[config.mk]
export PLATFORM = asap7
export DESIGN_NAME = interval_seconds_meter
export DESIGN_NICKNAME = d
export VERILOG_FILES = /design/src/rtl/interval_seconds_meter.sv
export SDC_FILE = /design/constraint.sdc
export NUM_CORES = 1
export LEC_CHECK = 0
export BUFFER_PORTS_ARGS = -buffer_cell BUFx2_ASAP7_75t_R
export CAP_MARGIN = 0
export CORE_UTILIZATION = 35
export CORNER = BC
export CTS_CLUSTER_SIZE = 28
export DETAILED_ROUTE_END_ITERATION = 10
export PLACE_DENSITY_LB_ADDON = 0.05
export REMOVE_ABC_BUFFERS = 1
export SLEW_MARGIN = 20
export SYNTH_ARGS = -nofsm -noshare
export SYNTH_HDL_FRONTEND = slang
export SYNTH_SLANG_ARGS = --single-unit
export TNS_END_PERCENT = 10
[constraint.sdc]
# times in ps, capacitances in fF
create_clock -name clk -period 260 [get_ports clk]
set_input_delay 39 -clock clk [delete_from_list [all_inputs] [get_ports clk]]
set_output_delay 39 -clock clk [all_outputs]
set_load 5 [all_outputs]
[src/rtl/interval_seconds_meter.sv]
// -----------------------------------------------------------------------------
// interval_seconds_meter
//
// Measures the time between a start pulse and a stop pulse in whole seconds.
// A prescaler counts TICKS_PER_SEC clocks per second. Each completed second
// increments a saturating seconds counter. The result is latched on stop and
// announced with a one-cycle done pulse.
//
// Parameters
//   TICKS_PER_SEC  clocks per second (>= 2)
//   PRE_W          prescaler width, 2^PRE_W > TICKS_PER_SEC-1
//   SEC_W          width of the seconds counter and result
//
// Ports
//   clk       in   system clock, rising edge
//   rst       in   asynchronous reset, active low (0 = reset)
//   start     in   1-cycle pulse: begin (or restart) a measurement
//   stop      in   1-cycle pulse: end a measurement
//   busy      out  1 while a measurement is running
//   done      out  1-cycle pulse: seconds/overflow hold a new result
//   seconds   out  latched whole seconds of the last measurement
//   overflow  out  latched: last measurement hit the 2^SEC_W-1 ceiling
//
// Build option
//   INTERVAL_METER_AUTOSTOP_EN  when defined, the meter ends a measurement by
//   itself on the second that would first overflow the counter (latching
//   seconds=2^SEC_W-1, overflow=1, pulsing done). When undefined the counter
//   saturates and the meter waits for stop.
// -----------------------------------------------------------------------------
module interval_seconds_meter #(
  parameter int unsigned TICKS_PER_SEC = 50000000,
  parameter int unsigned PRE_W         = 26,
  parameter int unsigned SEC_W         = 8
) (
  input  logic             clk,
  input  logic             rst,
  input  logic             start,
  input  logic             stop,
  output logic             busy,
  output logic             done,
  output logic [SEC_W-1:0] seconds,
  output logic             overflow
);

  typedef enum logic {
    IDLE = 1'b0,
    RUN  = 1'b1
  } state_t;

  localparam logic [PRE_W-1:0] PRE_LAST = PRE_W'(TICKS_PER_SEC - 1);
  localparam logic [SEC_W-1:0] SEC_MAX  = '1;

  state_t             state_q, state_d;
  logic [PRE_W-1:0]   pre_q, pre_d;
  logic [SEC_W-1:0]   sec_q, sec_d;
  logic               ovf_q, ovf_d;
  logic [SEC_W-1:0]   seconds_d;
  logic               overflow_d;
  logic               done_d;
  logic               wrap;

  // Last tick of the current second.
  assign wrap = (pre_q == PRE_LAST);

  // NOTE: every signal written here gets a default first, so no path through
  // the case statement leaves a value unassigned and no latch is inferred.
  always_comb begin
    state_d    = state_q;
    pre_d      = pre_q;
    sec_d      = sec_q;
    ovf_d      = ovf_q;
    seconds_d  = seconds;
    overflow_d = overflow;
    done_d     = 1'b0;

    unique case (state_q)
      IDLE: begin
        // A stop arriving with (or without) start is meaningless here.
        if (start) begin
          state_d = RUN;
          pre_d   = '0;
          sec_d   = '0;
          ovf_d   = 1'b0;
        end
      end

      RUN: begin
        if (stop) begin
          // Latch the count as it stands before this edge; a coinciding
          // wrap is deliberately not included.
          seconds_d  = sec_q;
          overflow_d = ovf_q;
          done_d     = 1'b1;
          state_d    = IDLE;
        end else if (start) begin
          // Restart: the previous result stays visible.
          pre_d = '0;
          sec_d = '0;
          ovf_d = 1'b0;
        end else if (wrap) begin
          pre_d = '0;
          if (sec_q != SEC_MAX) begin
            sec_d = sec_q + 1'b1;
          end else if (!ovf_q) begin
            // Counter saturated; this is the first second it cannot hold.
            ovf_d = 1'b1;
`ifdef INTERVAL_METER_AUTOSTOP_EN
            seconds_d  = SEC_MAX;
            overflow_d = 1'b1;
            done_d     = 1'b1;
            state_d    = IDLE;
`endif
          end
        end else begin
          pre_d = pre_q + 1'b1;
        end
      end

      default: state_d = IDLE;
    endcase
  end

  // NOTE: sequential state uses non-blocking assignments so every register
  // samples the pre-edge values, independent of statement order.
  always_ff @(posedge clk or negedge rst) begin
    if (!rst) begin
      state_q  <= IDLE;
      pre_q    <= '0;
      sec_q    <= '0;
      ovf_q    <= 1'b0;
      busy     <= 1'b0;
      done     <= 1'b0;
      seconds  <= '0;
      overflow <= 1'b0;
    end else begin
      state_q  <= state_d;
      pre_q    <= pre_d;
      sec_q    <= sec_d;
      ovf_q    <= ovf_d;
      busy     <= (state_d == RUN);
      done     <= done_d;
      seconds  <= seconds_d;
      overflow <= overflow_d;
    end
  end

endmodule
Yosys cells after proc, flatten, opt, wreduce, memory -nomap -nowiden:

Cells that the tools add are included.

* flip-flop bits (word level): 46
* output and inout port bits: 11
* logic and storage cells: 43

* bitwise operators: 1
* mux-type cells: 22
* $add $sub $neg: 2
* reductions and logical operators: 4
* equality and inequality tests: 7

Operators with widths (number)
* 26-bit 2-to-1 mux: 4
* 26-bit one-hot mux with 2 select lines: 1
* 8-bit 2-to-1 mux: 5
* 26-bit by 1-bit adder with 26-bit output (second input constant): 1
* 26-bit equality test (second input constant): 1
* 8-bit one-hot mux with 2 select lines: 1
* 1-bit 2-to-1 mux: 9
* 8-bit by 1-bit adder with 8-bit output (second input constant): 1
* 8-bit inequality test (second input constant): 1
* 4-bit AND reduction: 2
* 3-bit by 2-bit inequality test with 1-bit output (second input constant): 2
* 2-bit inequality test (second input constant): 2
* 1-bit one-hot mux with 2 select lines: 2
* 2-bit AND reduction: 2
* 3-bit inequality test (second input constant): 1
* 1-bit NOT: 1

Longest topological paths before layout:

Gate-level depths: netlist of the first run.

* depth after elaboration: 6
* mapped depth: 9
* mapped depth without buffers: 7

Worst setup path after synthesis of the first run:

OpenSTA, ideal clock, no wires.

* kind: register to register
* from: register pre_q[0]
* to: register pre_q[16]
* setup slack: 8.6 ps
* data required time: 245.2 ps
* arrival time: 236.6 ps
* clock period less this slack: 251.4 ps
* stages on the path, launching flop included: 8
* path through: DFFASRHQNx1 OR4x1 OR4x1 OR4x2 BUFx6f OR4x1 OAI21x1 AND3x2

* word-level cells in the longest chain between the ends: 5
* elaborated cells on any way between the ends: 6
* those cells by class: add/sub (1); eq/ne (1); mux (4)

Ends and longest elaborated chain
* start: declaration: line 54 `logic [PRE_W-1:0] pre_q, pre_d;`
* start signal: assignment: line 137 `pre_q <= pre_d;`
* 26-bit by 1-bit adder with 26-bit output / 26-bit equality test (equally long branches): line 115, 63
* 26-bit 2-to-1 mux (*): line 100 `end else if (wrap) begin`
* 26-bit 2-to-1 mux (*): line 95 `end else if (start) begin`
* 26-bit 2-to-1 mux (*): line 88 `if (stop) begin`
* 26-bit one-hot mux with 2 select lines (*): line 76 `unique case (state_q)`

Mark *: on every way between the ends. The rest lies on a longest branch, timed or not. The select of a mux whose other input is x is not followed.
A chain may end at the register's enable or synchronous reset.

Worst setup path in the final report of the first run:

* from: register pre_q[3]
* to: register pre_q[12]

Same word-level chain as after synthesis.

==> results.yml, run 1 <==
sta:
  tightestPinTransition_ps: 158
  setup_violations: 0
  hold-worst-slack_ps: 4.62
  timing.clock.skew_ps: 4.38
  finalHoldViolCount: 0
  fmaxAchievable_ghz: 4.00
  portion_of_the_clock_cycle_consumed_by_the_worst_path_in_the_final_layout_pct: 96.2
  grt_setup_unrepaired: "false"
  final_min_period_ps: 250
  minimum_setup_slack_in_the_final_design_ps: 9.87
  final_max_slew_viol_count: 0
  worst_slew_margin_rel_pct: 50.7
route:
  dr_vias: 2330
  drtPass1Iterations: 3
  wire_per_inst_um: 1.60
  vias_per_cell: 6.16
  drc_violation_count_after_routing: 0
  totalWireLength_um: 604
  wl_m4_um: 30
  wl_m2_um: 269
  m3_length_um: 291
  detail-route-antenna-nets: 0
  dr.first_iter.drc_count: 44
synthesis:
  synth_seq_area_share_pct: 50.4
  postSynth.topFlopCell: "DFFASRHQNx1_ASAP7_75t_R"
  async_reset_ff_share_pct: 100
  synth_compound_gate_area_share_pct: 18.0
  post_synth_xor_area_fraction_pct: 1.85
  syn_area_per_cell_um2: 0.149
  largest_family_of_logic_cells_by_synthesized_area: "simple AND/OR/NAND/NOR gates"
  syn-instance-count: 232
  flip_flop_and_latch_count_after_synthesis: 46
  synthDominantAreaCellType: "DFFASRHQNx1_ASAP7_75t_R"
  post_synth_most_frequent_cells: "DFFASRHQNx1_ASAP7_75t_R, INVx1_ASAP7_75t_R, OA21x2_ASAP7_75t_R, NAND2x1_ASAP7_75t_R"
  synth.area.top_cells: "DFFASRHQNx1_ASAP7_75t_R, OA21x2_ASAP7_75t_R, OAI21x1_ASAP7_75t_R"
  synth.top_cell.area_share_pct: 50.4
  synth_simple_gate_area_share_pct: 23.2
  synth_area_um2: 34.6
  post-synth-top-count-cell: "DFFASRHQNx1_ASAP7_75t_R"
  synth_cell_types: 33
  synth-adder-area-share_pct: 0
  synthesis.yosys.warnings: 1
floorplan:
  floorplan.core_area_um2: 96.1
  dieHeight_um: 11.9
  die-area_um2: 143
  core.rowCount: 36
  start_util_pct: 36.0
  num_io_pins: 15
  die_w_um: 11.9
worst_setup_path:
  critPathMaxStageDelay_ps: 47
  regToRegSetupSlack_ps: 10
  worst_path_cell_with_the_longest_stage_delay: "DFFASRHQNx1_ASAP7_75t_R"
  cp_max_fo: 8
  critical_path.cell_chain: "OR4x1 > OR4x1 > OR4x2 > OR4x1 > XOR2x2 > AND2x2"
  required_ps: 289
  critPathCaptureType: "flip-flop"
  crit_type: "flip-flop to flip-flop"
  crit_path_start_kind: "flip-flop"
  critPathArrivalTime_ps: 279
  worst_path_most_repeated_cell: "OR4x1_ASAP7_75t_R"
clock_tree:
  clock_sinks: 46
  bufs_on_longest_clock_path: 2
  cts.clk_slew.worst_paths_ps: 31
  numCtsBuffers: 5
  tritoncts: "done"
  clock_latency_ps: 41
  cts_max_level: 2
  clock-root-buffer: "BUFx2_ASAP7_75t_R"
pwr:
  vdd_ir_drop_max_v: 0.00353
  design_power_total_mw: 0.534
  powerDensity_nw_per_um2: 13000
  power.leakage_nw: 18.4
cells_and_area:
  fin_cells: 378
  drive_gt1_share_pct: 30.1
  area_growth_pct: 18.4
  net_count_of_the_finished_layout: 309
  antenna_cells: 0
  fill_cells: 517
place:
  preCtsSetupSlack_ps: 12.5
  dp_cells: 370
  buffer_ports.inserted: 14
  gpl.final_weighted_congestion: 0.533
  dpl.hpwl_um: 436
job:
  drv.max_cap_violation_count: 0
global_routing:
  grt_pass1_wl_um: 1030
  largest_net_degree_at_the_start_of_global_routing: 47
  grt_pass1_vias: 2250
  grt_overflow: 0
  track_usage_pct: 5.69
worst_hold_path:
  worstHoldPathType: "input port to flip-flop"
outcome:
  run_status: "completed"
layout make-up:
type                       instances  area, µm²  share of cell area (%)
clock buffer                       7      0.510                    1.25
clock inverter                     1     0.0729                   0.178
inverter                          31       1.43                    3.49
multi-input combinational        145       14.9                    36.3
sequential                        46       17.4                    42.5
tap                               72       2.10                    5.12
tie                               46       2.01                    4.91
timing repair buffer              30       2.54                    6.19
power breakdown:
group / switching, mW / internal [mW] / leakage, nW / total (mW)
combinational: 0.109 / 0.0806 / 13.2 / 0.190
sequential: 0.0130 / 0.207 / 4.81 / 0.220
clock: 0.0860 / 0.0382 / 0.353 / 0.124
total: 0.208 / 0.326 / 18.4 / 0.534
stage by stage:
| step | util [%] | cell area, µm² | setup TNS, ps |
|---|---|---|---|
| floorplan | - | 35.8 | -3.75 |
| CTS | 42.7 | 41.0 | 0 |
| finish | 42.7 | 41.0 | 0 |
| global route | 42.7 | 41.0 | 0 |
| global placement | 42.1 | 40.4 | 0 |
| detailed placement | 42.1 | 40.4 | 0 |
layer usage:
metal / share of wire, % / vias to the layer above / track usage (%)
M5: 2.2 / 0 / 1.55
M2: 45 / 1353 / 13.9
M6: 0 / 0 / 0
M4: 5.0 / 16 / 1.52
M1: - / 895 / -
M3: 48 / 66 / 11.0
M7: 0 / - / 0
repair_timing:
item                       4_1_cts  5_1_grt
setup buffers                    0        0
hold buffers                     0        0
hold endpoints to repair         0        0
resized for setup                0        0
setup endpoints to repair        0        1
worst max-delay path, delay by kind of cell, from the launching register on:
family / cells / cell delay (ps)
XOR/XNOR: 1 / 28
AND/OR/NAND/NOR: 5 / 162
flip-flops: 1 / 47
worst paths after layout:
path                             end  cells after the start     start
setup / recovery           pre_q[12]                      6  pre_q[3]
hold / removal              sec_q[7]                      2     start
setup reg to reg           pre_q[12]                      6  pre_q[3]
hold reg to reg             sec_q[4]                      1  sec_q[4]
max in group asynchronous   overflow                      1       rst
min in group asynchronous   pre_q[2]                      1       rst
registers in the layout (all words and copies together) (netlist names):
name and flops:
done 1, ovf_q 1, pre_q 26, seconds 8
state_q 1, overflow 1, sec_q 8
placed cells by master (no fill, tap or decap):
| cell | instances |
|---|---|
| DFFASRHQNx1_ASAP7_75t_R | 46 |
| TIEHIx1_ASAP7_75t_R | 46 |
| INVx1_ASAP7_75t_R | 29 |
| BUFx2_ASAP7_75t_R | 21 |
| OA21x2_ASAP7_75t_R | 20 |
| NAND2x1_ASAP7_75t_R | 16 |
| BUFx3_ASAP7_75t_R | 14 |
| OR3x1_ASAP7_75t_R | 13 |
| AND3x1_ASAP7_75t_R | 13 |
| OAI21x1_ASAP7_75t_R | 13 |
| OR4x1_ASAP7_75t_R | 11 |
| OR2x2_ASAP7_75t_R | 10 |
| AO21x1_ASAP7_75t_R | 10 |
| AND2x2_ASAP7_75t_R | 6 |
| OR5x1_ASAP7_75t_R | 6 |
| NOR2x1_ASAP7_75t_R | 3 |
| XOR2x2_ASAP7_75t_R | 3 |
| AOI21x1_ASAP7_75t_R | 3 |
| AO32x1_ASAP7_75t_R | 3 |
| OA211x2_ASAP7_75t_R | 3 |
| INVx3_ASAP7_75t_R | 2 |
| AO31x2_ASAP7_75t_R | 2 |
| AND3x2_ASAP7_75t_R | 2 |
| BUFx6f_ASAP7_75t_R | 2 |
| NAND2x2_ASAP7_75t_R | 1 |
| INVx4_ASAP7_75t_R | 1 |
| AO21x2_ASAP7_75t_R | 1 |
| OR4x2_ASAP7_75t_R | 1 |
| OR3x4_ASAP7_75t_R | 1 |
| OR3x2_ASAP7_75t_R | 1 |
| XNOR2x2_ASAP7_75t_R | 1 |
| NOR3x1_ASAP7_75t_R | 1 |
| AOI211x1_ASAP7_75t_R | 1 |
kinds of logic after synthesis:
family                 after synthesis
AND/OR/NAND/NOR                     85
AO/OA/AOI/OAI                       56
flip-flops                          46
buffers and inverters               40
XOR/XNOR                             4
other                                1
Note: power is estimated with default switching activity, not from simulation.
==> inputs of run 2 (changes only) <==
--- a/config.mk
+++ b/config.mk
@@ -11,6 +11,7 @@
 export CORNER = BC
 export CTS_CLUSTER_SIZE = 28
 export DETAILED_ROUTE_END_ITERATION = 10
+export MAX_ROUTING_LAYER = M5
 export PLACE_DENSITY_LB_ADDON = 0.05
 export REMOVE_ABC_BUFFERS = 1
 export SLEW_MARGIN = 20
==> constraint.sdc (replaced) <==
# times in ps, capacitances in fF
create_clock -name clk -period 280 [get_ports clk]
set_input_delay 42 -clock clk [delete_from_list [all_inputs] [get_ports clk]]
set_output_delay 42 -clock clk [all_outputs]
set_load 5 [all_outputs]
==> run 2 against run 1 <==
Effect of this change: largest power group unchanged; clock skew up 1.3 ps; clock power down 12%; design area down 2.6%.
==> results.yml, run 2 (synthesis gave the netlist of run 1 again) <==
floorplan:
  die_w_um: 11.9
  dieHeight_um: 11.9
  num_io_pins: 15
  floorplan.core_area_um2: 96.1
  start_util_pct: 36.0
  core.rowCount: 36
  die-area_um2: 143
worst_setup_path:
  path_buf_inv: 0
  regToRegEndpoint: "pre_q[24]"
  worst-r2r-cell-count: 6
  critPathCaptureType: "flip-flop"
  crit-reg2reg-launch: "pre_q[1]"
  worst_path_most_repeated_cell: "OR4x1_ASAP7_75t_R"
  critPathMaxStageDelay_ps: 55
  critPathArrivalTime_ps: 288
  worst_path_cell_with_the_longest_stage_delay: "DFFASRHQNx1_ASAP7_75t_R"
  critical_path.cell_chain: "OR4x1 > OR4x1 > OR4x2 > OR3x1 > OR4x1 > AOI21x1"
  crit_type: "flip-flop to flip-flop"
  required_ps: 307
  regToRegSetupSlack_ps: 19
  timing.critical_path.max_delay_family: "simple AND/OR/NAND/NOR gates"
  crit_path_start_kind: "flip-flop"
  cp_max_fo: 8
  cp.depth: 6
  crit_end: "pre_q[24]"
  critPathLaunch: "pre_q[1]"
sta:
  minimum_setup_slack_in_the_final_design_ps: 19.2
  grt_setup_unrepaired: "false"
  tightestPinTransition_ps: 155
  portion_of_the_clock_cycle_consumed_by_the_worst_path_in_the_final_layout_pct: 93.1
  fmaxAchievable_ghz: 3.83
  timing.clock.skew_ps: 5.70
  final_max_slew_viol_count: 0
  hold-worst-slack_ps: 9.28
  finalHoldViolCount: 0
  setup_violations: 0
  worst_slew_margin_rel_pct: 51.5
  final_min_period_ps: 261
  fin_tns_setup_ps: 0
cells_and_area:
  ff_latch_area_um2: 17.4
  area_growth_pct: 15.3
  antenna_cells: 0
  max_flop_register: "pre_q"
  largest_register_ffs: 26
  fill_cells: 476
  reg_top3: "pre_q (26), sec_q (8), seconds (8)"
  fin_area_um2: 39.9
  drive_gt1_share_pct: 27.5
  highest_count_cells_in_the_layout_ignoring_fill_and_taps: "DFFASRHQNx1_ASAP7_75t_R, TIEHIx1_ASAP7_75t_R, INVx1_ASAP7_75t_R, BUFx2_ASAP7_75t_R, OA21x2_ASAP7_75t_R"
  layout.core_utilization_pct: 41.6
  net_count_of_the_finished_layout: 299
  fin_cells: 367
  multi_input_comb_area_um2: 14.9
clock_tree:
  cts_max_level: 2
  postCtsSetupBuffers: 0
  tritoncts: "done"
  postCtsResizedCells: 0
  clock_sinks: 46
  clock_latency_ps: 42
  numCtsBuffers: 5
  bufs_on_longest_clock_path: 2
  cts.clk_slew.worst_paths_ps: 29
  clock-root-buffer: "BUFx2_ASAP7_75t_R"
  ctsHoldBuffers: 0
global_routing:
  track_usage_pct: 7.04
  largest_net_degree_at_the_start_of_global_routing: 47
  grt_pass1_wl_um: 972
  grt_overflow: 0
  grt_pass1_vias: 2047
job:
  drv.max_cap_violation_count: 0
route:
  dr.first_iter.drc_count: 57
  m3_length_um: 275
  drc_violation_count_after_routing: 0
  drtPass1Iterations: 3
  wl_m4_um: 26
  wire_per_inst_um: 1.62
  totalWireLength_um: 594
  wl_m2_um: 279
  vias_per_cell: 6.12
  dr_vias: 2245
  detail-route-antenna-nets: 0
pwr:
  clock_share_of_power_pct: 22.9
  vdd_ir_drop_max_v: 0.00336
  power_report.internal_total_mw: 0.292
  powerDensity_nw_per_um2: 12000
  power_switching_share_pct: 38.9
  design_power_total_mw: 0.477
  seq_power_share_pct: 43.5
  power.combinational.fraction_pct: 33.6
  switching_power_mw: 0.186
  power.leakage_nw: 17.0
worst_hold_path:
  worstHoldPathType: "input port to flip-flop"
place:
  dpl.hpwl_um: 421
  buffer_ports.inserted: 14
  gpl.final_weighted_congestion: 0.539
  preCtsSetupSlack_ps: 25.2
  dp_cells: 360
  placed_cell_area_um2: 39.4
outcome:
  run_status: "completed"
-- run 2: cell types whose count changed in the layout (fill, tap and decap cells not counted), sizes merged --
cell and delta:
INV -1, BUF -10
-- run 2: worst min path at each step --
stage,end,slack (ps),from,cells past startpoint
5_1_grt,sec_q[7],8,start,2
6_report,sec_q[7],9,start,2
3_5_place_dp,sec_q[4],41,sec_q[4],1
2_1_floorplan,done,25,rst,0
3_3_place_gp,sec_q[4],41,sec_q[4],1
4_1_cts,sec_q[7],8,start,2
-- run 2: routing by layer --
metal	vias to the layer above	share of wire (%)	track usage, %
M1	874	-	-
M2	1298	47	13.6
M3	60	46	9.94
M4	13	4.4	1.52
M5	0	2.0	1.58
M6	0	0	-
M7	-	0	-
-- run 2: worst register-to-register path, stage delays in order (launching register included) --
cell and delay [ps]:
DFFASRHQNx1_ASAP7_75t_R 55, OR4x1_ASAP7_75t_R 38, OR4x1_ASAP7_75t_R 33, OR4x2_ASAP7_75t_R 39, OR3x1_ASAP7_75t_R 39, OR4x1_ASAP7_75t_R 36
AOI21x1_ASAP7_75t_R 10
-- run 2: power groups by stage --
| stage | clock network, mW | registers (mW) | logic [mW] |
|---|---|---|---|
| after floorplan | 0 | 0.215 | 0.119 |
| after global placement | 0 | 0.213 | 0.162 |
| after detailed placement | 0 | 0.213 | 0.162 |
| after CTS | 0.113 | 0.208 | 0.162 |
| after global routing | 0.118 | 0.209 | 0.170 |
| final | 0.109 | 0.208 | 0.161 |
-- run 2: final cells by class --
class                           count  share of cell area, %
Multi-Input combinational cell    145                   37.3
Sequential cell                    46                   43.7
Tap cell                           72                   5.26
Inverter                           31                   3.58
Tie cell                           46                   5.04
Clock buffer                        7                   1.28
Timing Repair Buffer               20                   3.87
==> inputs of run 3 (changes only) <==
--- a/config.mk
+++ b/config.mk
@@ -5,7 +5,7 @@
 export SDC_FILE = /design/constraint.sdc
 export NUM_CORES = 1
 export LEC_CHECK = 0
-export BUFFER_PORTS_ARGS = -buffer_cell BUFx2_ASAP7_75t_R
+export BUFFER_PORTS_ARGS = -buffer_cell BUFx3_ASAP7_75t_R
 export CAP_MARGIN = 0
 export CORE_UTILIZATION = 35
 export CORNER = BC
==> run 3 against run 2 <==
Effect of this change: core utilization up 0.56 points; sequential power about the same; via count barely moved; die area is the same; cell count is 0.27% higher; first-iteration DRC count is 5.3% higher; routed wire length grew 0.17%; design area increased by 1.4%; clock-buffer cell count is 1 higher; maximum frequency decreased by 0.33%; largest cell class unchanged; critical path type unchanged.
==> results.yml, run 3 (synthesis gave the netlist of run 1 again) <==
cells_and_area:
  net_count_of_the_finished_layout: 299
  drive_gt1_share_pct: 27.7
  fill_cells: 507
  area_growth_pct: 16.8
  max_flop_register: "pre_q"
  antenna_cells: 0
  multi_input_comb_area_um2: 14.9
  ff_latch_area_um2: 17.4
  reg_top3: "pre_q (26), sec_q (8), seconds (8)"
  highest_count_cells_in_the_layout_ignoring_fill_and_taps: "DFFASRHQNx1_ASAP7_75t_R, TIEHIx1_ASAP7_75t_R, INVx1_ASAP7_75t_R, OA21x2_ASAP7_75t_R, BUFx3_ASAP7_75t_R"
  largest_register_ffs: 26
  fin_area_um2: 40.5
route:
  dr.first_iter.drc_count: 60
  wl_m2_um: 261
  detail-route-antenna-nets: 0
  drtPass1Iterations: 3
  vias_per_cell: 6.10
  wl_m4_um: 29
  dr_vias: 2246
  drc_violation_count_after_routing: 0
  wire_per_inst_um: 1.62
  m3_length_um: 292
  totalWireLength_um: 595
pwr:
  powerDensity_nw_per_um2: 13000
  power.leakage_nw: 17.6
  vdd_ir_drop_max_v: 0.00297
  design_power_total_mw: 0.525
clock_tree:
  postCtsSetupBuffers: 0
  ctsHoldBuffers: 0
  cts.clk_slew.worst_paths_ps: 31
  clock-root-buffer: "BUFx2_ASAP7_75t_R"
  postCtsResizedCells: 0
  numCtsBuffers: 5
  clock_latency_ps: 42
  cts_max_level: 2
  tritoncts: "done"
  clock_sinks: 46
  bufs_on_longest_clock_path: 2
floorplan:
  die-area_um2: 143
  dieHeight_um: 11.9
  start_util_pct: 36.0
  floorplan.core_area_um2: 96.1
  die_w_um: 11.9
  num_io_pins: 15
  core.rowCount: 36
sta:
  fmaxAchievable_ghz: 3.82
  portion_of_the_clock_cycle_consumed_by_the_worst_path_in_the_final_layout_pct: 93.4
  fin_tns_setup_ps: 0
  worst_slew_margin_rel_pct: 65.6
  finalHoldViolCount: 0
  final_max_slew_viol_count: 0
  setup_violations: 0
  grt_setup_unrepaired: "false"
  final_min_period_ps: 262
  hold-worst-slack_ps: 4.70
  timing.clock.skew_ps: 4.95
  tightestPinTransition_ps: 110
worst_hold_path:
  hold-path-cell-count: 2
  worstHoldPathType: "input port to flip-flop"
  launch_point_of_the_worst_hold_path: "start"
  timing.hold.worst_endpoint: "sec_q[7]"
place:
  dpl.hpwl_um: 422
  gpl.final_weighted_congestion: 0.534
  buffer_ports.inserted: 14
  placed_cell_area_um2: 39.6
global_routing:
  largest_net_degree_at_the_start_of_global_routing: 47
  grt_pass1_vias: 2059
  grt_pass1_wl_um: 983
  grt_overflow: 0
  track_usage_pct: 7.12
job:
  drv.max_cap_violation_count: 0
worst_setup_path:
  worst_path_cell_with_the_longest_stage_delay: "DFFASRHQNx1_ASAP7_75t_R"
  timing.critical_path.max_delay_family: "simple AND/OR/NAND/NOR gates"
  critical_path.cell_chain: "OR4x1 > OR4x1 > OR4x2 > OR3x1 > OR4x1 > AOI21x1"
  crit_path_start_kind: "flip-flop"
  critPathArrivalTime_ps: 290
  crit_type: "flip-flop to flip-flop"
  path_buf_inv: 0
  critPathCaptureType: "flip-flop"
  crit-reg2reg-launch: "pre_q[1]"
  worst_path_most_repeated_cell: "OR4x1_ASAP7_75t_R"
  regToRegEndpoint: "pre_q[24]"
  critPathMaxStageDelay_ps: 55
  regToRegSetupSlack_ps: 18
  required_ps: 309
  cp_max_fo: 8
  critPathLaunch: "pre_q[1]"
  worst-r2r-cell-count: 6
outcome:
  run_status: "completed"
[run 3: cell count changes in the layout (fill, tap and decap cells not counted), sizes merged]
| cell | previous run | this run |
|---|---|---|
| BUF | 27 | 28 |
[run 3: worst max-delay path by stage]
stage	endpoint	cells after the start
6_report	pre_q[24]	6
5_1_grt	pre_q[24]	6
4_1_cts	pre_q[24]	6
3_5_place_dp	pre_q[24]	6
3_3_place_gp	pre_q[24]	6
2_1_floorplan	pre_q[24]	6
[run 3: area by class of cell]
type,count,area share [%]
flip-flops and latches,46,43.1
multi-input cells,145,36.8
well taps,72,5.19
tie cells,46,4.97
repair buffers,20,4.32
inverters,31,3.53
clock buffers,8,2.09
[run 3: worst reg2reg max path: cells and delay by family (launching register included)]
family          cells  stage delay (ps)
compound gates      1               10
flops               1               55
simple gates        5              183
[run 3: layer usage]
layer | vias to the layer above | part of all wire, % | global-route usage (%)
M1 | 875 | - | -
M2 | 1294 | 44 | 13.1
M3 | 62 | 49 | 10.7
M4 | 15 | 4.9 | 1.29
M5 | 0 | 2.0 | 1.76
M6 | 0 | 0 | -
M7 | - | 0 | -
[run 3: power by group]
group	total, mW	switching (mW)	internal, mW	leakage [nW]
Sequential	0.208	0.0158	0.192	4.81
Combinational	0.167	0.0959	0.0713	12.1
Clock	0.149	0.0803	0.0691	0.641
[run 3: stage by stage]
step	utilization, %	worst slack [ps]	instances
2_1_floorplan	-	16.6	268
3_3_place_gp	41.2	26.6	360
3_5_place_dp	41.2	25.3	360
4_1_cts	42.1	19.0	368
5_1_grt	42.1	11.7	368
6_report	42.1	18.4	368
